--- src/rtl/disp_scan_ctrl_if.sv ---
// rtl/disp_scan_ctrl_if.sv - write-request bus for the display digit buffer
// Two independent requesters, each with a valid/ready handshake carrying a
// digit index and a BCD value.
//   master : requester side (drives valid/idx/data, receives ready)
//   slave  : scan controller side (receives valid/idx/data, drives ready)
interface disp_scan_ctrl_if;
  logic       req0_valid;
  logic [2:0] req0_idx;
  logic [3:0] req0_data;
  logic       req0_ready;
  logic       req1_valid;
  logic [2:0] req1_idx;
  logic [3:0] req1_data;
  logic       req1_ready;

  modport master (
    output req0_valid, req0_idx, req0_data, req1_valid, req1_idx, req1_data,
    input  req0_ready, req1_ready
  );

  modport slave (
    input  req0_valid, req0_idx, req0_data, req1_valid, req1_idx, req1_data,
    output req0_ready, req1_ready
  );
endinterface

--- src/rtl/disp_scan_ctrl.sv ---
// rtl/disp_scan_ctrl.sv - 8-digit multiplexed display scanner with buffer write arbiter
// Ports:
//   clk    : system clock, rising edge
//   rst    : asynchronous reset, active-high
//   en     : display enable
//   req    : two-requester write bus (slave side), ready is combinational
//   ds     : active-low one-hot digit strobes, 8'hFF = all off
//   sel    : index of the current slot
//   digit  : buffer contents for sel, feeds the BCD-to-7-segment decoder
//   blank  : 1 = segment drivers must be off
module disp_scan_ctrl #(
  parameter int SCAN_DIV    = 1000,
  parameter int BLANK       = 4,
  parameter int LZ_SUPPRESS = 1
) (
  input  logic                   clk,
  input  logic                   rst,
  input  logic                   en,
  disp_scan_ctrl_if.slave        req,
  output logic [7:0]             ds,
  output logic [2:0]             sel,
  output logic [3:0]             digit,
  output logic                   blank
);

  localparam int            CW      = $clog2(SCAN_DIV);
  localparam logic [CW-1:0] LAST    = CW'(SCAN_DIV - 1);
  localparam logic [CW-1:0] BLANK_C = CW'(BLANK);
  localparam bit            LZ      = (LZ_SUPPRESS != 0);

  logic [CW-1:0] cnt;
  logic [CW-1:0] cnt_n;
  logic [2:0]    sel_n;
  logic          run;       // en as seen on the previous edge; low means the next enabled edge restarts the slot
  logic          ptr;       // round-robin owner: 0 = req0, 1 = req1
  logic [3:0]    buf_q [8];
  logic [7:0]    hi_zero;   // hi_zero[i]: buf_q[i] and every higher entry are zero
  logic          show;
  logic          r0;
  logic          r1;
  logic          g1;
  logic          wr_en;
  logic [2:0]    wr_idx;
  logic [3:0]    wr_data;

  // Arbiter: the pointer only matters when both requesters contend.
  always_comb begin
    r0 = 1'b0;
    r1 = 1'b0;
    if (!rst) begin
      if (req.req0_valid && req.req1_valid) begin
        r0 = !ptr;
        r1 = ptr;
      end else begin
        r0 = req.req0_valid;
        r1 = req.req1_valid;
      end
    end
  end

  assign req.req0_ready = r0;
  assign req.req1_ready = r1;
  assign g1      = req.req1_valid && r1;
  assign wr_en   = (req.req0_valid && r0) || g1;
  assign wr_idx  = g1 ? req.req1_idx  : req.req0_idx;
  assign wr_data = g1 ? req.req1_data : req.req0_data;

  always_comb begin
    hi_zero[7] = (buf_q[7] == 4'd0);
    for (int i = 6; i >= 0; i--) begin
      hi_zero[i] = (buf_q[i] == 4'd0) && hi_zero[i+1];
    end
  end

  // Next slot position; the registered outputs are derived from it so that
  // ds/sel/digit/blank all describe the same slot cycle.
  always_comb begin
    cnt_n = cnt;
    sel_n = sel;
    if (!en || !run) begin
      cnt_n = '0;
    end else if (cnt == LAST) begin
      cnt_n = '0;
      sel_n = sel - 3'd1;   // 0 wraps naturally to 7
    end else begin
      cnt_n = cnt + 1'b1;
    end
  end

  assign show = en && !(cnt_n < BLANK_C) && !(LZ && (sel_n != 3'd0) && hi_zero[sel_n]);

  always_ff @(posedge clk or posedge rst) begin
    if (rst) begin
      cnt   <= '0;
      sel   <= 3'd7;
      run   <= 1'b0;
      ptr   <= 1'b0;
      ds    <= 8'hFF;
      digit <= 4'd0;
      blank <= 1'b1;
      for (int i = 0; i < 8; i++) begin
        buf_q[i] <= 4'd0;
      end
    end else begin
      cnt   <= cnt_n;
      sel   <= sel_n;
      run   <= en;
      ds    <= show ? ~(8'd1 << sel_n) : 8'hFF;
      blank <= !show;
      digit <= buf_q[sel_n];
      if (wr_en) begin
        buf_q[wr_idx] <= wr_data;
      end
      if (req.req0_valid && req.req1_valid) begin
        ptr <= !ptr;
      end
    end
  end

endmodule

--- src/flat_wrapper.sv ---
// flat-port wrapper written by rule: the top's interface ports become plain ports
module disp_scan_ctrl_flat 
#(
  parameter int SCAN_DIV    = 1000,
  parameter int BLANK       = 4,
  parameter int LZ_SUPPRESS = 1
)
  (clk, rst, en, ds, sel, digit, blank, req_req0_valid, req_req0_idx, req_req0_data, req_req1_valid, req_req1_idx, req_req1_data, req_req0_ready, req_req1_ready);
  disp_scan_ctrl_if req_i ();
  input  logic clk;
  input  logic rst;
  input  logic en;
  output logic [7:0] ds;
  output logic [2:0] sel;
  output logic [3:0] digit;
  output logic blank;
  input wire logic [$bits(req_i.req0_valid)-1:0] req_req0_valid;
  input wire logic [$bits(req_i.req0_idx)-1:0] req_req0_idx;
  input wire logic [$bits(req_i.req0_data)-1:0] req_req0_data;
  input wire logic [$bits(req_i.req1_valid)-1:0] req_req1_valid;
  input wire logic [$bits(req_i.req1_idx)-1:0] req_req1_idx;
  input wire logic [$bits(req_i.req1_data)-1:0] req_req1_data;
  output wire logic [$bits(req_i.req0_ready)-1:0] req_req0_ready;
  output wire logic [$bits(req_i.req1_ready)-1:0] req_req1_ready;
  assign req_i.req0_valid = req_req0_valid;
  assign req_i.req0_idx = req_req0_idx;
  assign req_i.req0_data = req_req0_data;
  assign req_i.req1_valid = req_req1_valid;
  assign req_i.req1_idx = req_req1_idx;
  assign req_i.req1_data = req_req1_data;
  assign req_req0_ready = req_i.req0_ready;
  assign req_req1_ready = req_i.req1_ready;
  disp_scan_ctrl #(.SCAN_DIV(SCAN_DIV), .BLANK(BLANK), .LZ_SUPPRESS(LZ_SUPPRESS)) u_core (.clk(clk), .rst(rst), .en(en), .req(req_i), .ds(ds), .sel(sel), .digit(digit), .blank(blank));
endmodule
--- config.mk ---
export PLATFORM = ihp-sg13g2
export DESIGN_NAME = disp_scan_ctrl_flat
export DESIGN_NICKNAME = d
export VERILOG_FILES = /design/src/rtl/disp_scan_ctrl_if.sv /design/src/rtl/disp_scan_ctrl.sv /design/src/flat_wrapper.sv
export SDC_FILE = /design/constraint.sdc
export NUM_CORES = 1
export LEC_CHECK = 0
export BUFFER_PORTS_ARGS = -buffer_cell sg13g2_buf_2
export CAP_MARGIN = 20
export CORE_ASPECT_RATIO = 0.8
export CORE_UTILIZATION = 58
export CTS_CLUSTER_SIZE = 8
export DETAILED_ROUTE_END_ITERATION = 7
export PLACE_DENSITY = 0.8
export SLEW_MARGIN = 20
export SYNTH_ARGS = -nofsm -noshare
export SYNTH_HDL_FRONTEND = slang
export SYNTH_SLANG_ARGS = --single-unit
--- constraint.sdc ---
create_clock -name clk -period 3 [get_ports clk]
set_input_delay 0.15 -clock clk [delete_from_list [all_inputs] [get_ports clk]]
set_output_delay 0.15 -clock clk [all_outputs]
set_load 0.01 [all_outputs]
==> impl_metrics.prom, run 1 <==
# TYPE chip_impl_metric gauge
chip_impl_info{name="outcome",value="finished with violations"} 1
chip_impl_info{name="violations_in_the_final_reports",value="fanout limit"} 1
chip_impl_metric{name="ff_latch_area",unit="mm2"} 0.002939
chip_impl_metric{name="grt_remaining_overflow",unit=""} 0
chip_impl_info{name="dominantRegCellSynth",value="sg13g2_dfrbpq_1"} 1
chip_impl_metric{name="core-area",unit="mm2"} 0.009598
chip_impl_metric{name="skew",unit="ns"} 0.003665
chip_impl_info{name="synth_area_leaders",value="sg13g2_dfrbpq_1 51%, sg13g2_mux2_1 13%, sg13g2_nand2_1 3.6%"} 1
chip_impl_metric{name="dp.final_hpwl",unit="mm"} 7.787
chip_impl_info{name="highest_layer",value="Metal4"} 1
chip_impl_info{name="unrepaired_setup_endpoints_after_global_routing",value="no"} 1
chip_impl_metric{name="synthDominantCellAreaShare",unit=""} 0.5137
chip_impl_metric{name="first_global_vias",unit=""} 2610
chip_impl_metric{name="max_cap_violation_count",unit=""} 0
chip_impl_info{name="cts.root.buffer_cell",value="sg13g2_buf_4"} 1
chip_impl_metric{name="grt_usage",unit=""} 0.08073
chip_impl_metric{name="period_needed",unit="ns"} 1.586
chip_impl_metric{name="fanout_violations",unit=""} 1
chip_impl_metric{name="cts.clk_slew.worst_paths",unit="ns"} 0.03
chip_impl_metric{name="synth.ff_latch_count",unit=""} 60
chip_impl_metric{name="finalCritPeriodShare",unit=""} 0.5286
chip_impl_info{name="post-synth-top-count-cell",value="sg13g2_dfrbpq_1"} 1
chip_impl_metric{name="multi_input_area",unit="mm2"} 0.002589
chip_impl_metric{name="largest_net_degree_at_the_start_of_global_routing",unit=""} 17
chip_impl_metric{name="floorplan.io_pins",unit=""} 37
chip_impl_metric{name="die_area",unit="mm2"} 0.01809
chip_impl_metric{name="detail_route.iter0.violations",unit=""} 113
chip_impl_info{name="yosys-top-cells-count",value="60 x sg13g2_dfrbpq_1, 40 x sg13g2_mux2_1, 28 x sg13g2_nand2_1"} 1
chip_impl_metric{name="numClockSinks",unit=""} 60
chip_impl_metric{name="mappedNetlistArea",unit="mm2"} 0.005723
chip_impl_metric{name="power.leakage",unit="nW"} 235.0
chip_impl_info{name="timing_worst_setup_path_type",value="flop to flop"} 1
chip_impl_metric{name="crit_fanout",unit=""} 7
chip_impl_metric{name="drc_errors",unit=""} 0
chip_impl_metric{name="number_of_warnings_reported_in_the_yosys_synthesis_log",unit=""} 1
chip_impl_info{name="tritoncts_clock_tree",value="done"} 1
chip_impl_metric{name="antennaDiodeCount",unit=""} 0
chip_impl_metric{name="postRouteAntennaNets",unit=""} 0
chip_impl_metric{name="fin_setup_tns",unit="ns"} 0
chip_impl_metric{name="postSynthNetCount",unit=""} 333
chip_impl_metric{name="clock_latency",unit="ns"} 0.33
chip_impl_metric{name="grt_first_pass_wirelength",unit="mm"} 16.43
chip_impl_metric{name="power.total",unit="mW"} 2.496
chip_impl_info{name="endpoint_kind",value="flop"} 1
chip_impl_metric{name="timing_hold_violations_final",unit=""} 0
chip_impl_metric{name="dr_wl_metal4",unit="um"} 374
chip_impl_metric{name="maximum_clock_frequency",unit="GHz"} 0.6306
chip_impl_metric{name="worst_ir_drop_vdd",unit="mV"} 3.601
chip_impl_info{name="synth_largest_area_cell",value="sg13g2_dfrbpq_1"} 1
chip_impl_metric{name="worst_case_headroom_to_the_max_slew_limit",unit=""} 0.8692
chip_impl_metric{name="fillerInstances",unit=""} 435
chip_impl_metric{name="worst_ep_arrival_time",unit="ns"} 1.79
chip_impl_metric{name="core.rowCount",unit=""} 23
chip_impl_metric{name="layout_overhead_on_the_synthesized_area",unit="%"} 14.65
chip_impl_info{name="kind_of_launch_point_of_the_worst_setup_path",value="flop"} 1
chip_impl_metric{name="synth.avg_cell_area",unit="um2"} 18.22
chip_impl_metric{name="nNetsFinal",unit=""} 400
chip_impl_info{name="min_path_type",value="input port to asynchronous set/reset pin"} 1
chip_impl_metric{name="dr.pass1.iters",unit=""} 4
chip_impl_info{name="critical_path.slowest_cell",value="sg13g2_nor4_2"} 1
chip_impl_metric{name="metal3RoutedLength",unit="mm"} 4.907
chip_impl_metric{name="post_route_cells_drive_above_1_share",unit=""} 0.1593
chip_impl_metric{name="avgViaCountPerCell",unit=""} 6.632
chip_impl_metric{name="port_buffers",unit=""} 36
chip_impl_metric{name="sum_of_buffers_and_inverters_on_the_critical_path",unit=""} 0
chip_impl_metric{name="power_per_cell_area",unit="mW/mm2"} 380.5
chip_impl_metric{name="place.gp.congestion",unit=""} 0.5440
chip_impl_metric{name="timing_worst_slew_pin_value",unit="ns"} 0.3279
chip_impl_metric{name="synth.lib_cells_used.distinct",unit=""} 32
chip_impl_metric{name="post_synth_inst_count",unit=""} 314
chip_impl_metric{name="cp_data_required_time",unit="ns"} 3.20
chip_impl_metric{name="setup_violations",unit=""} 0
chip_impl_metric{name="die_height",unit="um"} 123.8
chip_impl_metric{name="route.detailed.wl_per_inst",unit="um"} 26.20
chip_impl_metric{name="detailroute.via_count",unit=""} 2540
chip_impl_metric{name="n_tap_cell",unit=""} 0
chip_impl_metric{name="route.layer.metal2.wl",unit="mm"} 4.754
chip_impl_metric{name="ctsHtreeMaxLevel",unit=""} 4
chip_impl_info{name="critical_path.cell_chain",value="nand4_1 > nor4_2 > and2_2 > nand2_2 > a221oi_1 > nor4_1"} 1
chip_impl_metric{name="timing.critical_path.slowest_cell_delay",unit="ns"} 0.32
chip_impl_metric{name="slew_viol_final",unit=""} 0
chip_impl_metric{name="tritoncts.num_buffers",unit=""} 17
chip_impl_info{name="critPathTopFamily",value="simple AND/OR/NAND/NOR gates"} 1
chip_impl_metric{name="seq_area_frac_synth",unit=""} 0.5137
chip_impl_metric{name="detail_route.wirelength",unit="mm"} 10.04
chip_impl_metric{name="start_util",unit=""} 0.5962
chip_impl_metric{name="clock_tree.buffer_depth",unit=""} 2
chip_impl_metric{name="die_width",unit="um"} 146.1
chip_impl_metric{name="grt_antenna_before_repair",unit=""} 0
sequential cells by signal (all words and copies together), names as in the netlist:
| register | flops |
|---|---|
| u_core.buf_q | 32 |
| u_core.cnt | 10 |
| u_core.ds | 8 |
| u_core.digit | 4 |
| u_core.sel | 3 |
| u_core.blank | 1 |
| u_core.ptr | 1 |
| u_core.run | 1 |
layer usage:
metal   GRT usage  vias to the layer above
Metal1          -                     1303
Metal2     0.1916                     1166
Metal3     0.1375                       71
Metal4          0                        0
Metal5          0                        -
path summary, 6_finish.rpt:
path                                           endpoint  cells after the start                     from  slack (ns)
setup / recovery                 u_core.ds[3]$_DFF_PP1_                      6  u_core.cnt[9]$_DFF_PP0_        1.41
hold / removal              u_core.buf_q[7]$_DFFE_PP0P_                      2                      rst        0.15
setup reg to reg                 u_core.ds[3]$_DFF_PP1_                      6  u_core.cnt[9]$_DFF_PP0_        1.41
hold reg to reg                  u_core.ptr$_DFFE_PP0P_                      1   u_core.ptr$_DFFE_PP0P_        0.29
max in group asynchronous        u_core.blank$_DFF_PP1_                      5                      rst        2.10
min in group clk           u_core.buf_q[24]$_DFFE_PP0P_                      3         req_req1_data[0]        0.29
worst register-to-register path, delay by kind of cell, from the launching register on:
kind | cells | stage delay, ns
DFF | 1 | 0.24
AOI/OAI and AO/OA | 1 | 0.31
and+or+nand+nor | 5 | 0.90
stage by stage:
step	cell area, um2	hold WS [ns]	std cells	utilization	worst slack [ns]
2_1_floorplan	5723	0.1822	314	-	0.7505
3_3_place_gp	6098	0.2603	359	0.6354	1.493
3_5_place_dp	6098	0.2616	359	0.6354	1.431
4_1_cts	6545	0.001041	382	0.6819	1.433
5_1_grt	6561	0.1422	383	0.6836	1.265
6_report	6561	0.1502	383	0.6836	1.414
logic make-up after synthesis:
group,after synthesis,synth area share
AOI/OAI and AO/OA,51,0.09445
DFF,60,0.5137
and+or+nand+nor,120,0.1963
muxes,42,0.1338
buffers and inverters,30,0.03393
xor gates and xnor gates,11,0.02790
power by group:
group | internal (mW) | total (mW) | switching, mW
registers | 1.42 | 1.55 | 0.127
logic | 0.192 | 0.321 | 0.129
clock network | 0.405 | 0.628 | 0.223
timing repair:
item                                    CTS  global route
gates resized for setup                   0             0
endpoints found under the setup margin    0             0
hold endpoints to repair                  2             1
setup buffers                             0             0
hold buffers                              2             1
layout make-up:
class,instances,area share
flip-flops and latches,60,0.4480
multi-input cells,224,0.3946
repair buffers,55,0.07494
clock buffers,17,0.05973
inverters,23,0.01936
clock inverters,4,0.003319
cells in the final DEF (no fill, tap or decap), types with 4 or more instances in the layout:
master,instances
sg13g2_a21o_1,4
sg13g2_nor3_1,5
sg13g2_and4_1,5
sg13g2_nand2_1,28
sg13g2_o21ai_1,22
sg13g2_buf_8,16
sg13g2_xor2_1,4
sg13g2_nor4_1,7
sg13g2_a22oi_1,5
sg13g2_buf_2,36
sg13g2_and3_1,5
sg13g2_mux2_1,40
sg13g2_buf_1,16
sg13g2_dfrbpq_1,60
sg13g2_nand2b_1,15
sg13g2_inv_1,26
sg13g2_nand3_1,13
sg13g2_a221oi_1,10
sg13g2_xnor2_1,7
sg13g2_a21oi_1,10
sg13g2_nor2_1,22
(Power assumes the default switching activity.)
==> run 2, diff against run 1 <==
- clock period: 3 -> 1.5 ns (I/O delays scaled with it)
==> run 2 against run 1 <==
Compared with the run above: the run still ends with fanout limit unresolved; core utilization is 1.8 points higher; cell area is 2.6% higher; highest routed layer unchanged; clock-buffer cell count unchanged; die area stayed put; clock skew increased by 0.0016 ns; combinational power increased by 110%; final cell count increased by 5.2%; sequential cell count unchanged; critical path depth is 1 higher.
==> impl_metrics.prom, run 2 (same netlist as run 1, synthesis figures left out) <==
# TYPE chip_impl_metric gauge
chip_impl_metric{name="slew_viol_final",unit=""} 0
chip_impl_info{name="highest_layer",value="Metal4"} 1
chip_impl_metric{name="finalCritPeriodShare",unit=""} 0.9570
chip_impl_metric{name="core-area",unit="mm2"} 0.009598
chip_impl_metric{name="detail_route.iter0.violations",unit=""} 143
chip_impl_metric{name="largest_reg_flops",unit=""} 32
chip_impl_metric{name="clock_latency",unit="ns"} 0.33
chip_impl_metric{name="antennaDiodeCount",unit=""} 0
chip_impl_info{name="tritoncts_clock_tree",value="done"} 1
chip_impl_metric{name="p_switching",unit="mW"} 0.9562
chip_impl_metric{name="dr.pass1.iters",unit=""} 4
chip_impl_metric{name="cts.clk_slew.worst_paths",unit="ns"} 0.03
chip_impl_metric{name="tritoncts.num_buffers",unit=""} 17
chip_impl_info{name="outcome",value="finished with violations"} 1
chip_impl_metric{name="grt_remaining_overflow",unit=""} 0
chip_impl_info{name="mostFrequentLayoutCell",value="sg13g2_dfrbpq_1"} 1
chip_impl_info{name="timing_worst_setup_path_type",value="flop to flop"} 1
chip_impl_metric{name="worst_ir_drop_vdd",unit="mV"} 5.881
chip_impl_metric{name="route.layer.metal2.wl",unit="mm"} 4.847
chip_impl_metric{name="placedCellCount",unit=""} 371
chip_impl_metric{name="sw_frac_of_total",unit=""} 0.1915
chip_impl_metric{name="nNetsFinal",unit=""} 420
chip_impl_metric{name="whs",unit="ns"} 0.1610
chip_impl_metric{name="setup_violations",unit=""} 0
chip_impl_metric{name="crit_fanout",unit=""} 7
chip_impl_info{name="endpoint_kind",value="flop"} 1
chip_impl_metric{name="route.detailed.wl_per_inst",unit="um"} 26.03
chip_impl_metric{name="maximum_clock_frequency",unit="GHz"} 0.6967
chip_impl_metric{name="die_height",unit="um"} 123.8
chip_impl_metric{name="die_area",unit="mm2"} 0.01809
chip_impl_metric{name="ff2ff_setup_slack",unit="ns"} 0.06
chip_impl_info{name="violations_in_the_final_reports",value="fanout limit"} 1
chip_impl_metric{name="max_cap_violation_count",unit=""} 0
chip_impl_info{name="kind_of_launch_point_of_the_worst_setup_path",value="flop"} 1
chip_impl_metric{name="worst_ep_arrival_time",unit="ns"} 1.64
chip_impl_metric{name="grt_usage",unit=""} 0.08084
chip_impl_metric{name="numClockSinks",unit=""} 60
chip_impl_info{name="top_regs",value="u_core.buf_q (32), u_core.cnt (10), u_core.ds (8)"} 1
chip_impl_metric{name="core.rowCount",unit=""} 23
chip_impl_metric{name="ctsHtreeMaxLevel",unit=""} 4
chip_impl_metric{name="pwr-share-comb",unit=""} 0.132
chip_impl_metric{name="post_route_cells_drive_above_1_share",unit=""} 0.1687
chip_impl_metric{name="detail_route.wirelength",unit="mm"} 10.49
chip_impl_metric{name="drc_errors",unit=""} 0
chip_impl_metric{name="start_util",unit=""} 0.5962
chip_impl_metric{name="largest_net_degree_at_the_start_of_global_routing",unit=""} 17
chip_impl_metric{name="final-instance-count-excl-fill",unit=""} 403
chip_impl_metric{name="skew",unit="ns"} 0.005281
chip_impl_metric{name="clock_tree.buffer_depth",unit=""} 2
chip_impl_metric{name="internal-power",unit="mW"} 4.037
chip_impl_metric{name="first_global_vias",unit=""} 2673
chip_impl_metric{name="power_per_cell_area",unit="mW/mm2"} 741.8
chip_impl_metric{name="dp.final_hpwl",unit="mm"} 7.953
chip_impl_metric{name="timing_hold_violations_final",unit=""} 0
chip_impl_metric{name="sequential_cell_fraction_of_total_power",unit=""} 0.618
chip_impl_metric{name="floorplan.io_pins",unit=""} 37
chip_impl_metric{name="postRouteAntennaNets",unit=""} 0
chip_impl_metric{name="grt_antenna_before_repair",unit=""} 0
chip_impl_metric{name="fanout_violations",unit=""} 1
chip_impl_metric{name="port_buffers",unit=""} 36
chip_impl_metric{name="cp_data_required_time",unit="ns"} 1.70
chip_impl_metric{name="die_width",unit="um"} 146.1
chip_impl_metric{name="n_tap_cell",unit=""} 0
chip_impl_metric{name="avgViaCountPerCell",unit=""} 6.583
chip_impl_info{name="most_frequent_cells_in_the_layout",value="59 x sg13g2_dfrbpq_1, 40 x sg13g2_mux2_1, 39 x sg13g2_buf_2, 32 x sg13g2_buf_1, 28 x sg13g2_nand2_1"} 1
chip_impl_metric{name="worst_case_headroom_to_the_max_slew_limit",unit=""} 0.8703
chip_impl_metric{name="detailroute.via_count",unit=""} 2653
chip_impl_metric{name="power.leakage",unit="nW"} 221.8
chip_impl_metric{name="grt_first_pass_wirelength",unit="mm"} 16.67
chip_impl_info{name="cts.root.buffer_cell",value="sg13g2_buf_4"} 1
chip_impl_metric{name="power.share.clock",unit=""} 0.250
chip_impl_metric{name="layout_overhead_on_the_synthesized_area",unit="%"} 17.63
chip_impl_metric{name="place.gp.congestion",unit=""} 0.5470
chip_impl_info{name="min_path_type",value="input port to asynchronous set/reset pin"} 1
chip_impl_metric{name="fin_setup_tns",unit="ns"} 0
chip_impl_metric{name="timing_worst_slew_pin_value",unit="ns"} 0.3253
chip_impl_metric{name="metal3RoutedLength",unit="mm"} 5.198
chip_impl_info{name="register_ranked_first_by_flip_flop_count",value="u_core.buf_q"} 1
chip_impl_metric{name="period_needed",unit="ns"} 1.435
chip_impl_metric{name="dr_wl_metal4",unit="um"} 443
[run 2: final cells by class]
| cell class | count | area (um2) |
|---|---|---|
| clock buffers | 17 | 391.9 |
| clock inverters | 4 | 21.77 |
| multi-input cells | 224 | 2595 |
| fillers | 444 | 2867 |
| flip-flops and latches | 60 | 2941 |
| inverters | 23 | 132.5 |
| repair buffers | 75 | 649.6 |
[run 2: routing by layer]
metal | up-vias | track usage
Metal1 | 1343 | -
Metal2 | 1222 | 0.1872
Metal3 | 88 | 0.1412
Metal4 | 0 | 0
Metal5 | - | 0
[run 2: final timing paths]
path	startpoint	to	cells past startpoint
setup / recovery	u_core.cnt[1]$_DFF_PP0_	u_core.ds[5]$_DFF_PP1_	7
hold / removal	rst	u_core.buf_q[4]$_DFFE_PP0P_	3
setup reg to reg	u_core.cnt[1]$_DFF_PP0_	u_core.ds[5]$_DFF_PP1_	7
hold reg to reg	u_core.ptr$_DFFE_PP0P_	u_core.ptr$_DFFE_PP0P_	1
max in group asynchronous	rst	u_core.ds[2]$_DFF_PP1_	6
min in group clk	req_req1_data[1]	u_core.buf_q[9]$_DFFE_PP0P_	3
[run 2: power groups by stage]
stage	Clock, mW	Sequential [mW]	Combinational (mW)
floorplan	0	3.02	0.469
global placement	0	3.09	0.630
detailed placement	0	3.10	0.648
CTS	1.27	3.09	0.658
global route	1.34	3.14	0.724
finish	1.25	3.09	0.660
[run 2: worst max-delay path, stage by stage (launching register included)]
cell             delay (ns)
sg13g2_dfrbpq_1        0.24
sg13g2_nand4_1         0.16
sg13g2_or4_1           0.27
sg13g2_nand3_1         0.09
sg13g2_nand3_1         0.12
sg13g2_a221oi_1        0.15
sg13g2_buf_2           0.12
sg13g2_and4_1          0.16
[run 2: timing repair]
action	in CTS	in global routing
hold buffers	3	0
setup endpoints to repair	0	11
resized for setup	0	3
hold endpoints to repair	2	0
setup buffers	0	8
[run 2: metrics by stage]
step	total power [mW]	utilization	worst slack [ns]	instance area, um2
after floorplan	3.484	-	0.1408	5728
after global placement	3.720	0.6450	0.08266	6191
after detailed placement	3.746	0.6450	0.02986	6191
after CTS	5.013	0.6932	0.02615	6653
after global routing	5.203	0.7013	-0.03777	6731
final	4.994	0.7013	0.06456	6731
==> run 3, diff against run 2 <==
- CTS_BUF_LIST: unset -> sg13g2_buf_16
==> run 3 against run 2 <==
Compared with the run above: the run still ends with fanout limit unresolved; worst setup slack better by 0.0030 ns; die area stayed put; clock skew hardly changed; total power is 20% higher; via count is 1.1% higher; sequential share of layout area is 2.1 points lower; sequential cell count stayed put; critical endpoint unchanged; largest power group unchanged.
==> impl_metrics.prom, run 3 (same netlist as run 1, synthesis figures left out) <==
# TYPE chip_impl_metric gauge
chip_impl_info{name="outcome",value="finished with violations"} 1
chip_impl_info{name="violations_in_the_final_reports",value="fanout limit"} 1
chip_impl_info{name="cts.root.buffer_cell",value="sg13g2_buf_16"} 1
chip_impl_info{name="top_regs",value="u_core.buf_q (32), u_core.cnt (10), u_core.ds (8)"} 1
chip_impl_metric{name="grt_antenna_before_repair",unit=""} 0
chip_impl_metric{name="n_tap_cell",unit=""} 0
chip_impl_metric{name="clock_latency",unit="ns"} 0.21
chip_impl_metric{name="grt_first_pass_wirelength",unit="mm"} 17.11
chip_impl_metric{name="worst_ep_arrival_time",unit="ns"} 1.52
chip_impl_metric{name="period_needed",unit="ns"} 1.432
chip_impl_metric{name="fin_setup_tns",unit="ns"} 0
chip_impl_info{name="mostFrequentLayoutCell",value="sg13g2_dfrbpq_1"} 1
chip_impl_metric{name="fanout_violations",unit=""} 1
chip_impl_metric{name="sequential_cell_fraction_of_total_power",unit=""} 0.519
chip_impl_metric{name="timing.critical_path.slowest_cell_delay",unit="ns"} 0.29
chip_impl_metric{name="skew",unit="ns"} 0.005119
chip_impl_metric{name="worst_case_headroom_to_the_max_slew_limit",unit=""} 0.8612
chip_impl_info{name="register_ranked_first_by_flip_flop_count",value="u_core.buf_q"} 1
chip_impl_metric{name="postRouteAntennaNets",unit=""} 0
chip_impl_info{name="critical_path.slowest_cell",value="sg13g2_or4_1"} 1
chip_impl_metric{name="nNetsFinal",unit=""} 417
chip_impl_metric{name="layout_overhead_on_the_synthesized_area",unit="%"} 23.68
chip_impl_metric{name="largest_net_degree_at_the_start_of_global_routing",unit=""} 17
chip_impl_metric{name="design_area",unit="mm2"} 0.007078
chip_impl_metric{name="post_route_cells_drive_above_1_share",unit=""} 0.1725
chip_impl_metric{name="final-instance-count-excl-fill",unit=""} 400
chip_impl_metric{name="core.rowCount",unit=""} 23
chip_impl_metric{name="start_util",unit=""} 0.5962
chip_impl_metric{name="dr_wl_metal4",unit="um"} 438
chip_impl_metric{name="power_per_cell_area",unit="mW/mm2"} 844.9
chip_impl_metric{name="avgViaCountPerCell",unit=""} 6.708
chip_impl_metric{name="clock_tree.buffer_depth",unit=""} 2
chip_impl_metric{name="grt_remaining_overflow",unit=""} 0
chip_impl_info{name="critical-path-top-cell-by-count",value="sg13g2_nand3_1"} 1
chip_impl_info{name="most_frequent_cells_in_the_layout",value="58 x sg13g2_dfrbpq_1, 40 x sg13g2_mux2_1, 38 x sg13g2_buf_2, 32 x sg13g2_buf_1, 28 x sg13g2_nand2_1"} 1
chip_impl_metric{name="power.share.clock",unit=""} 0.370
chip_impl_metric{name="grt_usage",unit=""} 0.08371
chip_impl_metric{name="route.layer.metal2.wl",unit="mm"} 5.192
chip_impl_metric{name="power.leakage",unit="nW"} 214.2
chip_impl_metric{name="power.total",unit="mW"} 5.980
chip_impl_metric{name="cp_data_required_time",unit="ns"} 1.59
chip_impl_metric{name="setup_slack",unit="ns"} 0.06752
chip_impl_metric{name="metal3RoutedLength",unit="mm"} 5.190
chip_impl_metric{name="slew_viol_final",unit=""} 0
chip_impl_metric{name="p_switching",unit="mW"} 1.111
chip_impl_metric{name="sum_of_buffers_and_inverters_on_the_critical_path",unit=""} 1
chip_impl_metric{name="place.gp.congestion",unit=""} 0.5470
chip_impl_metric{name="first_global_vias",unit=""} 2686
chip_impl_metric{name="crit_fanout",unit=""} 7
chip_impl_metric{name="cts.clk_slew.worst_paths",unit="ns"} 0.02
chip_impl_metric{name="maximum_clock_frequency",unit="GHz"} 0.6981
chip_impl_metric{name="drc_errors",unit=""} 0
chip_impl_info{name="worst_r2r_startpoint",value="u_core.cnt[3]$_DFF_PP0_"} 1
chip_impl_metric{name="timing_hold_violations_final",unit=""} 0
chip_impl_metric{name="floorplan.io_pins",unit=""} 37
chip_impl_info{name="endpoint_kind",value="flop"} 1
chip_impl_metric{name="placedCellCount",unit=""} 371
chip_impl_info{name="hold_path.startpoint",value="req_req1_valid"} 1
chip_impl_metric{name="die_area",unit="mm2"} 0.01809
chip_impl_metric{name="route.detailed.wl_per_inst",unit="um"} 27.14
chip_impl_info{name="min_path_type",value="input port to flop"} 1
chip_impl_metric{name="numClockSinks",unit=""} 60
chip_impl_metric{name="core-area",unit="mm2"} 0.009598
chip_impl_metric{name="dp.final_hpwl",unit="mm"} 7.953
chip_impl_metric{name="ctsHtreeMaxLevel",unit=""} 4
chip_impl_info{name="kind_of_launch_point_of_the_worst_setup_path",value="flop"} 1
chip_impl_metric{name="detail_route.iter0.violations",unit=""} 171
chip_impl_metric{name="die_width",unit="um"} 146.1
chip_impl_info{name="timing_worst_setup_path_type",value="flop to flop"} 1
chip_impl_metric{name="detailroute.via_count",unit=""} 2683
chip_impl_metric{name="pwr-share-comb",unit=""} 0.111
chip_impl_info{name="setup.worst_path.start",value="u_core.cnt[3]$_DFF_PP0_"} 1
chip_impl_metric{name="tritoncts.num_buffers",unit=""} 17
chip_impl_info{name="critical_path.cell_chain",value="or2_1 > or4_1 > nand3_1 > nand3_1 > a221oi_1 > buf_2 > and4_1"} 1
chip_impl_metric{name="detail_route.wirelength",unit="mm"} 10.86
chip_impl_metric{name="largest_reg_flops",unit=""} 32
chip_impl_metric{name="port_buffers",unit=""} 36
chip_impl_metric{name="finalCritPeriodShare",unit=""} 0.9550
chip_impl_metric{name="worst_ir_drop_vdd",unit="mV"} 9.343
chip_impl_info{name="critPathTopFamily",value="simple AND/OR/NAND/NOR gates"} 1
chip_impl_metric{name="max_cap_violation_count",unit=""} 0
chip_impl_metric{name="dr.pass1.iters",unit=""} 4
chip_impl_metric{name="die_height",unit="um"} 123.8
chip_impl_metric{name="antennaDiodeCount",unit=""} 0
chip_impl_metric{name="sw_frac_of_total",unit=""} 0.1859
chip_impl_metric{name="place_worst_setup_slack",unit="ns"} 0.02986
chip_impl_metric{name="area_after_detailed_placement",unit="mm2"} 0.006191
chip_impl_metric{name="setup_violations",unit=""} 0
chip_impl_metric{name="internal-power",unit="mW"} 4.868
chip_impl_metric{name="timing_worst_slew_pin_value",unit="ns"} 0.3479
chip_impl_info{name="tritoncts_clock_tree",value="done"} 1
run 3: changes by cell type in the layout (fill, tap and decap cells not counted), sizes merged:
cell and delta:
buf -1, dlygate4sd3 -2
run 3: worst paths after layout:
path	endpoint	depth (start not counted)	slack, ns
max	u_core.ds[5]$_DFF_PP1_	7	0.07
min reg2reg	u_core.ptr$_DFFE_PP0P_	1	0.31
max in group asynchronous	u_core.ds[1]$_DFF_PP1_	6	0.49
max reg2reg	u_core.ds[5]$_DFF_PP1_	7	0.07
min in group asynchronous	u_core.buf_q[4]$_DFFE_PP0P_	3	0.28
min	u_core.ptr$_DFFE_PP0P_	3	0.07
run 3: through the flow:
step / hold WS [ns] / utilization
floorplan: 0.1072 / -
CTS: 0.06520 / 0.7293
detailed placement: 0.1863 / 0.6450
global route: 0.07331 / 0.7374
finish: 0.07181 / 0.7374
global placement: 0.1849 / 0.6450
run 3: repair_timing:
| item | CTS | global route |
|---|---|---|
| gates resized for setup | 0 | 4 |
| endpoints found under the hold margin | 1 | 0 |
| setup endpoints to repair | 0 | 11 |
| hold buffers | 1 | 0 |
| setup buffers | 0 | 7 |
run 3: metal layers:
metal / GRT usage / vias up / share of wire
Metal3: 0.1395 / 97 / 0.48
Metal5: 0 / - / 0.0032
Metal4: 0 / 4 / 0.040
Metal1: - / 1334 / -
Metal2: 0.2028 / 1248 / 0.48
run 3: power groups by stage:
stage,sequential (mW),clock [mW],combinational [mW]
2_1_floorplan,3.02,0,0.469
3_3_place_gp,3.09,0,0.630
3_5_place_dp,3.10,0,0.648
4_1_cts,3.10,2.24,0.663
5_1_grt,3.15,2.30,0.731
6_report,3.10,2.21,0.667
run 3: final cells by class:
type | count | area (um2)
Clock buffer | 17 | 771.1
Sequential cell | 60 | 2943
Clock inverter | 4 | 21.77
Timing Repair Buffer | 72 | 607.8
Multi-Input combinational cell | 224 | 2602
Fill cell | 404 | 2520
Inverter | 23 | 132.5
run 3: worst register-to-register path, delay by kind of cell (launching register included):
kind,cells,stage delay [ns]
AO/OA/AOI/OAI,1,0.15
buffers and inverters,1,0.12
flip-flops,1,0.22
AND/OR/NAND/NOR,5,0.81
